File: config.mk
export PLATFORM = asap7
export DESIGN_NAME = uartwb_host
export DESIGN_NICKNAME = d
export VERILOG_FILES = /design/src/rtl/uartwb_host.sv
export SDC_FILE = /design/constraint.sdc
export NUM_CORES = 1
export LEC_CHECK = 0
export ABC_AREA = 1
export BUFFER_PORTS_ARGS = -buffer_cell BUFx2_ASAP7_75t_R
export CAP_MARGIN = 20
export CORE_ASPECT_RATIO = 1.75
export CORE_MARGIN = 2
export CORE_UTILIZATION = 61
export CORNER = TC
export CTS_CLUSTER_DIAMETER = 10
export DETAILED_ROUTE_END_ITERATION = 7
export PLACE_DENSITY = 0.85
export SETUP_SLACK_MARGIN = 5.0
export SYNTH_ARGS = -nofsm -noshare
export SYNTH_HDL_FRONTEND = slang
export SYNTH_SLANG_ARGS = --single-unit
File: constraint.sdc
# times in ps, capacitances in fF
create_clock -name clk_i -period 1590 [get_ports clk_i]
set_input_delay 238.5 -clock clk_i [delete_from_list [all_inputs] [get_ports clk_i]]
set_output_delay 238.5 -clock clk_i [all_outputs]
set_load 1 [all_outputs]
File: src/rtl/uartwb_host.sv
// Host-side UART-Wishbone bridge initiator: sends one CMD/ADDR/DATA/CHK frame
// over the Tx byte stream, then collects and checks the bridge's reply from Rx.
module uartwb_host #(
  parameter int unsigned ADDR_WID    = 32,
  parameter int unsigned DATA_WID    = 32,
  parameter int unsigned TIMEOUT_CYC = 1000000
) (
  input  logic                clk_i,
  input  logic                rst_i,
  input  logic                req_i,
  input  logic                req_wr_i,
  input  logic [ADDR_WID-1:0] req_addr_i,
  input  logic [DATA_WID-1:0] req_data_i,
  output logic                busy_o,
  output logic                done_o,
  output logic [1:0]          status_o,
  output logic [DATA_WID-1:0] rdata_o,
  output logic                tx_en_o,
  output logic [7:0]          tx_data_o,
  input  logic                tx_ready_i,
  input  logic                rx_valid_i,
  input  logic [7:0]          rx_data_i
);

  localparam logic [4:0]  ADDR_LAST = 5'(ADDR_WID / 8 - 1);
  localparam logic [4:0]  DATA_LAST = 5'(DATA_WID / 8 - 1);
  localparam logic [31:0] TMO       = 32'(TIMEOUT_CYC);

  typedef enum logic [2:0] {
    IDLE, TX_CMD, TX_ADDR, TX_DATA, TX_CHK, RX_CMD, RX_DATA, DONE
  } state_t;

  state_t              state, nxt;
  logic                wr_q;
  logic [ADDR_WID-1:0] addr_sh;
  logic [DATA_WID-1:0] data_sh, hold_q, nxt_hold;
  logic [7:0]          chk_q, cmd;
  logic [4:0]          ctr;
  logic [31:0]         tmo_q;
  logic [1:0]          stat_q, nxt_stat;
  logic                rx_valid_q, rx_evt, rx_phase, tmo_hit, tx_acc;

  assign cmd      = {7'b0, wr_q};
  assign rx_evt   = rx_valid_i & ~rx_valid_q;
  assign rx_phase = (state == RX_CMD) || (state == RX_DATA);
  // A byte arriving on the expiry cycle takes precedence over the timeout.
  assign tmo_hit  = (TMO != '0) && rx_phase && !rx_evt && (tmo_q == TMO - 32'd1);
  assign tx_acc   = tx_en_o & tx_ready_i;
  assign busy_o   = (state != IDLE);
  assign done_o   = (state == DONE);

  always_comb begin
    nxt       = state;
    nxt_stat  = stat_q;
    nxt_hold  = hold_q;
    tx_en_o   = 1'b0;
    tx_data_o = '0;
    case (state)
      IDLE: if (req_i) nxt = TX_CMD;
      TX_CMD: begin
        tx_en_o   = 1'b1;
        tx_data_o = cmd;
        if (tx_ready_i) nxt = TX_ADDR;
      end
      TX_ADDR: begin
        tx_en_o   = 1'b1;
        tx_data_o = addr_sh[ADDR_WID-1 -: 8];
        if (tx_ready_i && ctr == ADDR_LAST) nxt = TX_DATA;
      end
      TX_DATA: begin
        tx_en_o   = 1'b1;
        tx_data_o = data_sh[DATA_WID-1 -: 8];
        if (tx_ready_i && ctr == DATA_LAST) nxt = TX_CHK;
      end
      TX_CHK: begin
        tx_en_o   = 1'b1;
        tx_data_o = chk_q;
        if (tx_ready_i) nxt = RX_CMD;
      end
      RX_CMD: begin
        // Reads always collect the data bytes, even after a checksum-error echo.
        if (rx_evt) begin
          if (rx_data_i == 8'hFF)   nxt_stat = 2'b01;
          else if (rx_data_i == cmd) nxt_stat = 2'b00;
          else                      nxt_stat = 2'b11;
          nxt = wr_q ? DONE : RX_DATA;
        end else if (tmo_hit) begin
          nxt_stat = 2'b10;
          nxt      = DONE;
        end
      end
      RX_DATA: begin
        if (rx_evt) begin
          nxt_hold = (hold_q << 8) | DATA_WID'(rx_data_i);
          if (ctr == DATA_LAST) nxt = DONE;
        end else if (tmo_hit) begin
          nxt_stat = 2'b10;
          nxt      = DONE;
        end
      end
      DONE:    nxt = IDLE;
      default: nxt = IDLE;
    endcase
  end

  always_ff @(posedge clk_i or posedge rst_i) begin
    if (rst_i) begin
      state      <= IDLE;
      wr_q       <= 1'b0;
      addr_sh    <= '0;
      data_sh    <= '0;
      hold_q     <= '0;
      chk_q      <= '0;
      ctr        <= '0;
      tmo_q      <= '0;
      stat_q     <= '0;
      rx_valid_q <= 1'b1;
      status_o   <= '0;
      rdata_o    <= '0;
    end else begin
      state      <= nxt;
      rx_valid_q <= rx_valid_i;
      stat_q     <= nxt_stat;
      hold_q     <= nxt_hold;
      if (state == IDLE && req_i) begin
        wr_q    <= req_wr_i;
        addr_sh <= req_addr_i;
        data_sh <= req_data_i;
        chk_q   <= 8'hFF;
      end
      if (tx_acc && state != TX_CHK) chk_q <= chk_q ^ tx_data_o;
      if (tx_acc && state == TX_ADDR) addr_sh <= addr_sh << 8;
      if (tx_acc && state == TX_DATA) data_sh <= data_sh << 8;
      if (nxt != state)
        ctr <= '0;
      else if (tx_acc || (state == RX_DATA && rx_evt))
        ctr <= ctr + 5'd1;
      if (!rx_phase || rx_evt) tmo_q <= '0;
      else                     tmo_q <= tmo_q + 32'd1;
      if (nxt == DONE && state != DONE) begin
        status_o <= nxt_stat;
        if (!wr_q && nxt_stat == 2'b00) rdata_o <= nxt_hold;
      end
    end
  end

endmodule

==> results.md, run 1 <==
* Status: completed
* Worst Path Max Fanout at 32
* RSZ-0062 raised after global routing: no
* Cells after synthesis at 1,030
* Tmin final at 731 ps
* Startpoint Class: input port
* DR pass1 iterations at 4
* Largest net degree at the start of global routing at 99
* Synthesized flop and latch total at 182
* Final period util at 45.9%
* Worst R2R Setup Slack at 936 ps
* Detail Route Antenna Nets at 0
* Hold Buf Count CTS at 0
* Drt first-iter violations at 307
* Starting Density at 61.9%
* Worst r2r src: state[2]
* Total gr overflow at 0
* Slew of the pin with the lowest slew margin at 256 ps
* # setup viols final at 0
* Clock Tree Root: BUFx4
* Share of cells above drive strength 1 at 21.8%
* Post-CTS resize count at 0
* Top_reg_cell synth: DFFASRHQNx1
* Reg power frac at 39.6%
* CP endpoint kind: flip-flop
* Tightest Hold Check Type: flip-flop to flip-flop
* Diode count at 0
* Endpoints failing hold at 0
* Clock transition at path regs at 17 ps
* CTS tree: done
* Leak pwr at 0.110 uW
* Netlist cell types at 36
* Setup CP Type: input port to flip-flop
* I/O pin cnt at 123
* CTS max path bufs at 2
* IO buf count at 122
* Num Clock Sinks at 182
* Fin Setup TNS at 0 ps
* First-pass GRT wire length at 4440 um
* Reg2reg end: rdata_o[2]
* Combinational share of power at 35.4%
* Via Count at 9,566
* Rel. slew slack at 19.9%
* Clock latency on the worst-skew pair at 87 ps
* Routed length per instance at 1.93 um
* Mapped Area at 145 um^2
* Power Density at 2510 mW/mm^2
* Max Clock Skew at 5.84 ps
* H-Tree Depth at 4
* Switch Pwr at 152 uW
* P&R area growth vs syn at 13.8%
* Final core utilization at 70.4%
* Drt drc at 0
* Peak Freq at 1370 MHz
* DRT Wirelength at 2770 um
* Vias in the first global route at 8,947
* Max cap viols at 0
* Width of the chip at 15.7 um
* Clock Power Share at 25.0%
* DR vias/cell at 6.67
* CTS buffer count at 17
* Total track usage at 8.97%
* Internal at 264 uW
* Register area share after synthesis at 47.4%
* Die height at 24.4 um
* DP HPWL at 2080 um
* Pins Over Slew Limit at 0
* Max rail drop VDD at 1.02 mV
* Share of the synthesized area in the top cell type at 47.4%
* Syn_area_per_cell at 0.141 um^2
* Row cnt at 75
* Asr flop ratio synth at 100%
* R2R depth at 10
* Core Box Area at 235 um^2
* Layout filler cell count at 1,205
* Setup Fix Bufs, Post-CTS at 0
* Synth top area cells: DFFASRHQNx1 47%, INVx1 5.7%, NOR2x1 5.6%, AO21x1 4.9%, AO221x1 4.1%
* Routability cong. at 0.561
* Hold path startpoint: status_o[1]
* Yosys top cell by area: DFFASRHQNx1
* CP arrival at 792 ps
* NumNets Final at 1,349
* Hold Path End: status_o[1]
* Worst Path Required at 1651 ps
* Yosys Warn Count at 1
* Hold Path Depth at 1
* Die area at 383 um^2
* Sw frac at 36.5%
[area by class of cell]
class	instances	area, um^2	area share (%)
timing repair buffer	125	9.21	5.57
tap	150	4.37	2.64
multi-input combinational	570	61.4	37.1
inverter	193	8.57	5.18
clock inverter	13	1.40	0.846
clock buffer	19	3.65	2.20
tie	182	7.96	4.81
sequential	182	69.0	41.7
[worst max-delay path by stage]
stage | startpoint | end | depth (start not counted)
after floorplan | rst_i | rx_valid_q | 1
after global placement | rx_valid_i | rdata_o[7] | 10
after detailed placement | rx_valid_i | rdata_o[25] | 10
after CTS | rx_valid_i | rdata_o[25] | 10
after global routing | rx_valid_i | rdata_o[8] | 10
final | rx_valid_i | rdata_o[2] | 10
[per-stage QoR]
step	instances	hold WS [ps]	setup slack, ps	total power (uW)	instance area, um^2
4_1_cts	1434	61.0	867	418	166
5_1_grt	1434	62.1	841	430	166
3_5_place_dp	1402	61.5	776	315	160
3_3_place_gp	1402	61.7	791	312	160
2_1_floorplan	1211	56.3	660	302	153
6_report	1434	61.2	859	416	166
[registers in the layout, indices dropped and copies added (netlist names)]
name / cells
addr_sh: 32
data_sh: 32
hold_q: 32
rdata_o: 32
tmo_q: 32
chk_q: 8
ctr: 5
state: 3
stat_q: 2
status_o: 2
rx_valid_q: 1
wr_q: 1
[worst max-delay path, stage by stage]
cell	delay (ps)
BUFx2	16
AND2x2	43
NOR3x1	87
INVx1	99
NOR2x1	43
AOI21x1	25
OAI21x1	32
NAND3x2	114
NOR3x1	54
NOR2x2	15
[per-layer routing]
layer	GRT usage, %	wire length [um]	vias up
M4	4.33	398	65
M1	-	-	3578
M7	0	0	-
M5	2.16	48	0
M2	17.5	841	5220
M3	19.7	1480	703
M6	0	0	0
[cell usage in the layout (no fill, tap or decap), types with 16 or more instances in the layout]
cell and count:
NOR3x1 37, AND2x2 43, AOI21x1 44, AO221x1 41
TIEHIx1 182, OA21x2 35, AO22x1 16, BUFx10 17
INVx1 190, BUFx2 123, DFFASRHQNx1 182, AND3x1 49
AO21x1 81, NAND2x1 54, NOR2x2 29, NOR2x1 93
[cells by family (layout without fill, tap and decap cells)]
logic type / after synthesis / count (layout) / share of synthesized area [%]
buffers and inverters: 277 / 350 / 10.4
AOI/OAI and AO/OA: 234 / 234 / 17.9
and+or+nand+nor: 331 / 331 / 23.7
xor gates and xnor gates: 5 / 5 / 0.551
other: 1 / 182 / 0.0301
DFF: 182 / 182 / 47.4
[cell usage after synthesis, drive strengths merged (5+ instances only)]
master,count
INV,193
DFFASRHQN,182
NOR2,122
BUF,84
AO21,81
NAND2,56
AND3,49
AND2,44
AOI21,44
AO221,41
NOR3,37
OA21,35
AO22,16
OAI21,12
NAND3,8
AND4,5
[power groups by stage]
stage               sequential (uW)  combinational, uW  clock (uW)
global placement                167                145           0
detailed placement              167                147           0
global route                    166                155         109
floorplan                       164                138           0
finish                          164                147         104
CTS                             165                148         105
Power figures use the tool's default switching activity.
==> run 2, diff against run 1 <==
Settings changed: ABC_AREA 1 to 0, CORE_UTILIZATION 61 to 59, PLACE_DENSITY 0.85 to 0.83.
Clock period 1590 ps to 750 ps, I/O delays scaled along.
==> run 2 against run 1 <==
- clock power rose by 120%
- via count fell by 3.4%
- critical endpoint is now rdata_o[6]
- register-to-register slack got worse by 740 ps
- synthesized cell count fell by 16%
- area after synthesis fell by 9.9%
- total power rose by 130%
- first-iteration DRC count fell by 2.0%
- combinational power rose by 140%
==> results.md, run 2 <==
* Reg2reg end: rdata_o[6]
* Most frequent cells in the layout: 182 x DFFASRHQNx1, 182 x TIEHIx1, 126 x BUFx2, 100 x INVx1, 69 x AO21x1
* Diode count at 0 (unchanged)
* Cells after synthesis at 865 (-16%)
* Synth top area cells: DFFASRHQNx1 53%, AO21x1 4.6%, AND3x1 4.0%, AND2x2 3.7%, AOI21x1 3.7%
* Sw frac at 34.0% (-2.5 points)
* Top_reg_cell synth: DFFASRHQNx1
* Setup CP Type: flip-flop to flip-flop
* Mapped Area at 131 um^2 (-9.9%)
* H-Tree Depth at 4 (unchanged)
* Worst Setup SP: state[1]
* RSZ-0062 raised after global routing: no
* Clock transition at path regs at 16 ps (about the same)
* Layout filler cell count at 1,169 (-3.0%)
* Clock latency on the worst-skew pair at 91 ps (+4 ps)
* Worst Path Max Fanout at 34 (+6.3%)
* DP HPWL at 2010 um (-3.0%)
* Clock Power Share at 23.9% (-1.1 points)
* Switch Pwr at 327 uW (+120%)
* Peak Freq at 1810 MHz
* First-pass GRT wire length at 4350 um (-2.1%)
* Synthesized flop and latch total at 182 (unchanged)
* Post-placement cell count at 1,269 (-9.5%)
* Setup Fix Bufs, Post-CTS at 0 (unchanged)
* CTS buffer count at 17 (unchanged)
* Routability cong. at 0.605 (+7.8%)
* Top cells by count, synth: 182 x DFFASRHQNx1, 101 x INVx1, 69 x AO21x1
* Pins Over Slew Limit at 0 (unchanged)
* Leak pwr at 0.108 uW (-2.2%)
* WL M4 at 314 um (-21%)
* Levels on crit path at 9 (-1)
* Syn_area_per_cell at 0.152 um^2 (+7.3%)
* CP Buf/Inv Count at 2 (unchanged)
* DR vias/cell at 7.11 (+6.6%)
* Internal at 633 uW (+140%)
* Register area share after synthesis at 52.6% (+5.2 points)
* Crit-path cells: XOR2x2 > AND3x1 > BUFx3 > AND2x2 > AO221x1 > AND4x1 > BUFx3 > NAND2x1 > OA21x2
* Die height at 23.7 um (-2.9%)
* Share of cells above drive strength 1 at 26.9% (+5.1 points)
* P&R area growth vs syn at 17.7%
* Worst Path Required at 816 ps (-835 ps)
* NumNets Final at 1,222 (-9.4%)
* Most numerous cell in the Yosys netlist: DFFASRHQNx1
* Power Density at 6220 mW/mm^2 (+150%)
* CTS max path bufs at 2 (unchanged)
* Status: completed
* Non-filler cells, final at 1,300 (-9.3%)
* CP max stage cell: NAND2x1
* Tightest Hold Check Type: input port to flip-flop
* Clock Tree Root: BUFx4
* Starting Density at 60.3% (-1.6 points)
* Num Clock Sinks at 182 (unchanged)
* Share of the synthesized area in the top cell type at 52.6% (+5.2 points)
* Post-CTS resize count at 0 (unchanged)
* I/O pin cnt at 123 (unchanged)
* Crit path max-delay family: simple AND/OR/NAND/NOR gates
* Final period util at 73.7%
* Fin Setup TNS at 0 ps (unchanged)
* CP arrival at 619 ps (-173 ps)
* Row cnt at 72 (-4.0%)
* Tmin final at 553 ps
* Core Box Area at 217 um^2 (-7.6%)
* Asr flop ratio synth at 100% (unchanged)
* Yosys top cell by area: DFFASRHQNx1
* Endpoints failing hold at 0 (unchanged)
* IO buf count at 122 (unchanged)
* Startpoint Class: flip-flop
* Slew of the pin with the lowest slew margin at 272 ps (+16.0 ps)
* Total track usage at 9.28% (+0.31 points)
* Largest net degree at the start of global routing at 116 (+17%)
* Rel. slew slack at 14.9% (-5.0 points)
* # setup viols final at 0 (unchanged)
* Max Clock Skew at 9.41 ps (+3.57 ps)
* Routed length per instance at 2.10 um (+8.8%)
* Max rail drop VDD at 3.54 mV (+250%)
* CP endpoint kind: flip-flop
* Instance area at placement at 149 um^2 (-7.1%)
* Netlist cell types at 33 (-8.3%)
* Reg power frac at 39.9% (+0.3 points)
* Via Count at 9,245 (-3.4%)
* Drt drc at 0 (unchanged)
* R2R depth at 9 (-1)
* Combinational share of power at 36.2% (+0.8 points)
* Vias in the first global route at 8,585 (-4.0%)
* Yosys Warn Count at 1 (unchanged)
* Drt first-iter violations at 301 (-2.0%)
* Detail Route Antenna Nets at 0 (unchanged)
* Width of the chip at 15.3 um (-2.6%)
* Die area at 362 um^2 (-5.4%)
* Worst r2r src: state[1]
* DR pass1 iterations at 6 (+2)
* Worst Setup EP: rdata_o[6]
* CTS tree: done
* Max cap viols at 0 (unchanged)
* DRT Wirelength at 2730 um (-1.3%)
* Most frequent CP cell: BUFx3
* Worst R2R Setup Slack at 197 ps (-739 ps)
* M2 WL at 807 um (-4.0%)
* Post-route cell area at 154 um^2 (-6.8%)
* Hold Buf Count CTS at 0 (unchanged)
* Total gr overflow at 0 (unchanged)
* Max stage delay on crit path at 113 ps (about the same)
* Routed M3 length at 1470 um (-0.74%)
[run 2: changes by cell type in the layout (fill, tap and decap cells not counted), moves of 16 or more]
cell,change
AO221x1,-22
AO22x1,-16
AO32x1,+24
INVx1,-90
NOR2x1,-59
NOR2x2,-29
NOR3x1,-36
OA211x2,+32
OA21x2,-17
OR2x2,+16
OR3x1,+25
[run 2: power by group through the flow]
stage                     Sequential [uW]  Combinational (uW)  Clock, uW
after global routing                  387                 365        240
after floorplan                       379                 298          0
after CTS                             383                 347        230
after detailed placement              388                 345          0
after global placement                387                 341          0
final                                 383                 348        229
[run 2: cell families (layout without fill, tap and decap cells)]
logic type / after synthesis / in the layout / share of synthesized area (%)
XOR/XNOR: 12 / 12 / 1.47
flip-flops: 182 / 182 / 52.6
AND/OR/NAND/NOR: 291 / 291 / 20.2
AO/OA/AOI/OAI: 226 / 226 / 19.3
buffers and inverters: 153 / 263 / 6.32
other: 1 / 182 / 0.0334
[run 2: cell type report]
cell class | count | area (um^2) | share of cell area (%)
well taps | 144 | 4.20 | 2.72
inverters | 101 | 4.48 | 2.90
clock inverters | 5 | 0.437 | 0.284
repair buffers | 131 | 9.80 | 6.35
flip-flops and latches | 182 | 69.0 | 44.7
multi-input cells | 529 | 53.7 | 34.8
tie cells | 182 | 7.96 | 5.16
clock buffers | 26 | 4.62 | 3.00
[run 2: per-layer routing]
metal	up-vias	part of all wire [%]	GRT usage, %
M1	3369	-	-
M2	5108	30	17.6
M3	660	54	20.2
M4	108	11	3.73
M5	0	5.2	3.59
M6	0	0	0.0172
M7	-	0	0.108
[run 2: through the flow]
step	worst slack [ps]	hold slack, ps	util, %	total power [uW]
floorplan	290	53.8	-	677
global placement	196	54.9	68.6	728
detailed placement	192	55.6	68.6	733
CTS	201	27.1	71.0	961
global route	180	23.0	71.0	992
finish	197	30.5	71.0	960
[run 2: worst min path at each step]
stage | start | to | slack, ps | depth (start not counted)
2_1_floorplan | hold_q[24] | hold_q[24] | 54 | 1
3_3_place_gp | hold_q[31] | hold_q[31] | 55 | 1
3_5_place_dp | hold_q[24] | hold_q[24] | 56 | 1
4_1_cts | rx_valid_i | rx_valid_q | 27 | 1
5_1_grt | rx_valid_i | rx_valid_q | 23 | 1
6_report | rx_valid_i | rx_valid_q | 31 | 1
[run 2: worst register-to-register path: stages (launching register included)]
cell	delay (ps)
DFFASRHQNx1	108
XOR2x2	46
AND3x1	18
BUFx3	40
AND2x2	45
AO221x1	40
AND4x1	22
BUFx3	39
NAND2x1	116
OA21x2	59
==> run 3, diff against run 2 <==
Settings changed: ABC_AREA 0 to 1, CORE_UTILIZATION 59 to 60, PLACE_DENSITY 0.83 to 0.84.
Clock period 750 ps to 530 ps, I/O delays scaled along.
==> run 3 against run 2 <==
- register-to-register slack worse by 150 ps
- final area is 8.6% higher
- wire length is 1.9% higher
- die area is 7.1% higher
- critical path type unchanged
- utilization is 0.39 points lower
- critical endpoint is now data_sh[20]
- largest cell class unchanged
==> results.md, run 3 (synthesis results as in run 1) <==
* Startpoint Class: flip-flop
* H-Tree Depth at 4 (unchanged)
* Largest net degree at the start of global routing at 117 (+0.86%)
* Total gr overflow at 0 (unchanged)
* Rel. slew slack at 6.88% (-8.0 points)
* RSZ-0062 raised after global routing: no
* Hold path startpoint: req_data_i[2]
* Share of cells above drive strength 1 at 22.8% (-4.1 points)
* Worst Path Required at 596 ps (-220 ps)
* Setup Fix Bufs, Post-CTS at 0 (unchanged)
* P&R area growth vs syn at 15.1%
* Via Count at 9,552 (+3.3%)
* Hold Buf Count CTS at 1 (+1)
* Row cnt at 75 (+4.2%)
* CTS tree: done
* Post-CTS resize count at 0 (unchanged)
* Slew of the pin with the lowest slew margin at 298 ps (+25.7 ps)
* Die area at 388 um^2 (+7.1%)
* Starting Density at 61.3% (+0.99 points)
* NumNets Final at 1,365 (+12%)
* Routability cong. at 0.572 (-5.5%)
* Routed length per instance at 1.92 um (-8.6%)
* Endpoints failing hold at 0 (unchanged)
* Pins Over Slew Limit at 0 (unchanged)
* DR pass1 iterations at 4 (-2)
* Power Density at 7610 mW/mm^2 (+22%)
* CP arrival at 552 ps (-68 ps)
* Hold Slack at 12.6 ps (-18.0 ps)
* Worst r2r src: state[1]
* Num Clock Sinks at 182 (unchanged)
* DR vias/cell at 6.59 (-7.4%)
* # setup viols final at 0 (unchanged)
* Clock Tree Root: BUFx4
* DRT Wirelength at 2790 um (+1.9%)
* I/O pin cnt at 123 (unchanged)
* Core Box Area at 237 um^2 (+9.2%)
* DP HPWL at 2160 um (+7.0%)
* Power Total at 1270 uW (+33%)
* CTS max path bufs at 2 (unchanged)
* Diode count at 0 (unchanged)
* Tightest Hold Check Type: input port to flip-flop
* Die height at 24.6 um (+3.7%)
* Total track usage at 8.87% (-0.41 points)
* IO buf count at 122 (unchanged)
* Setup CP Type: flip-flop to flip-flop
* Max Clock Skew at 5.72 ps (-3.70 ps)
* Max cap viols at 0 (unchanged)
* Most common cell after layout, fill and taps aside: INVx1
* First-pass GRT wire length at 4490 um (+3.2%)
* CP endpoint kind: flip-flop
* Drt drc at 0 (unchanged)
* Fin Setup TNS at 0 ps (unchanged)
* Most frequent cells in the layout: 190 x INVx1, 182 x DFFASRHQNx1, 182 x TIEHIx1, 125 x BUFx2, 93 x NOR2x1
* Worst Setup SP: state[1]
* Status: completed
* CTS buffer count at 17 (unchanged)
* Drt first-iter violations at 329 (+9.3%)
* Clock transition at path regs at 18 ps (about the same)
* Tmin final at 486 ps (-67.4 ps)
* Vias in the first global route at 9,144 (+6.5%)
* Final period util at 91.6% (+18 points)
* Worst Path Max Fanout at 62 (+82%)
* Detail Route Antenna Nets at 0 (unchanged)
* Max rail drop VDD at 2.89 mV (-18%)
* Clock latency on the worst-skew pair at 87 ps (-4 ps)
* Leak pwr at 0.114 uW (+5.9%)
* Peak Freq at 2060 MHz (+14%)
* Width of the chip at 15.8 um (+3.3%)
## run 3: cell types whose count changed in the layout (fill, tap and decap cells not counted), moves of 22 or more
cell / previous run / this run
NOR3x1: 1 / 37
NOR2x1: 34 / 93
INVx1: 100 / 190
OA211x2: 33 / 1
OR3x1: 29 / 4
AO221x1: 19 / 41
AO32x1: 24 / 0
NOR2x2: 0 / 29
## run 3: final timing paths
kind	cells after the start	to	slack, ps
setup / recovery	7	data_sh[20]	44
hold / removal	2	data_sh[2]	13
setup reg to reg	7	data_sh[20]	44
hold reg to reg	1	status_o[1]	61
max in group asynchronous	3	tmo_q[14]	319
min in group asynchronous	2	chk_q[3]	19
## run 3: cell type report
class	instances	area, um^2
fill	1224	69.8
sequential	182	69.0
multi-input combinational	570	61.4
timing repair buffer	141	10.8
inverter	193	8.59
tie	182	7.96
clock buffer	24	4.48
tap	150	4.37
clock inverter	8	0.948
## run 3: where the power goes
part | total [uW] | leakage, uW | switching [uW] | internal [uW]
clock | 330 | 0.00743 | 151 | 179
combinational | 450 | 0.0776 | 255 | 195
sequential | 494 | 0.0293 | 46.4 | 448
total | 1270 | 0.114 | 452 | 822
## run 3: critical path: stages (launching register included)
cell         delay, ps
DFFASRHQNx1         94
AND2x4              40
NAND2x2             14
NOR2x2              14
BUFx3               62
NOR2x1             100
INVx1               85
OA21x2              39
## run 3: stage by stage
step | area (um^2) | cells | util [%] | setup WS (ps)
global route | 167 | 1450 | 70.6 | 26.7
finish | 167 | 1450 | 70.6 | 44.3
global placement | 162 | 1417 | 68.3 | 67.5
CTS | 167 | 1450 | 70.6 | 54.9
detailed placement | 162 | 1417 | 68.3 | 60.5
floorplan | 153 | 1211 | - | 103
## run 3: layer usage
metal	routed length [um]	up-vias	part of all wire (%)	GRT usage (%)
M5	49	2	1.8	2.23
M1	-	3609	-	-
M4	376	56	13	4.17
M2	828	5237	30	16.8
M3	1530	648	55	19.8
M6	0	0	0	0
M7	0	-	0	0
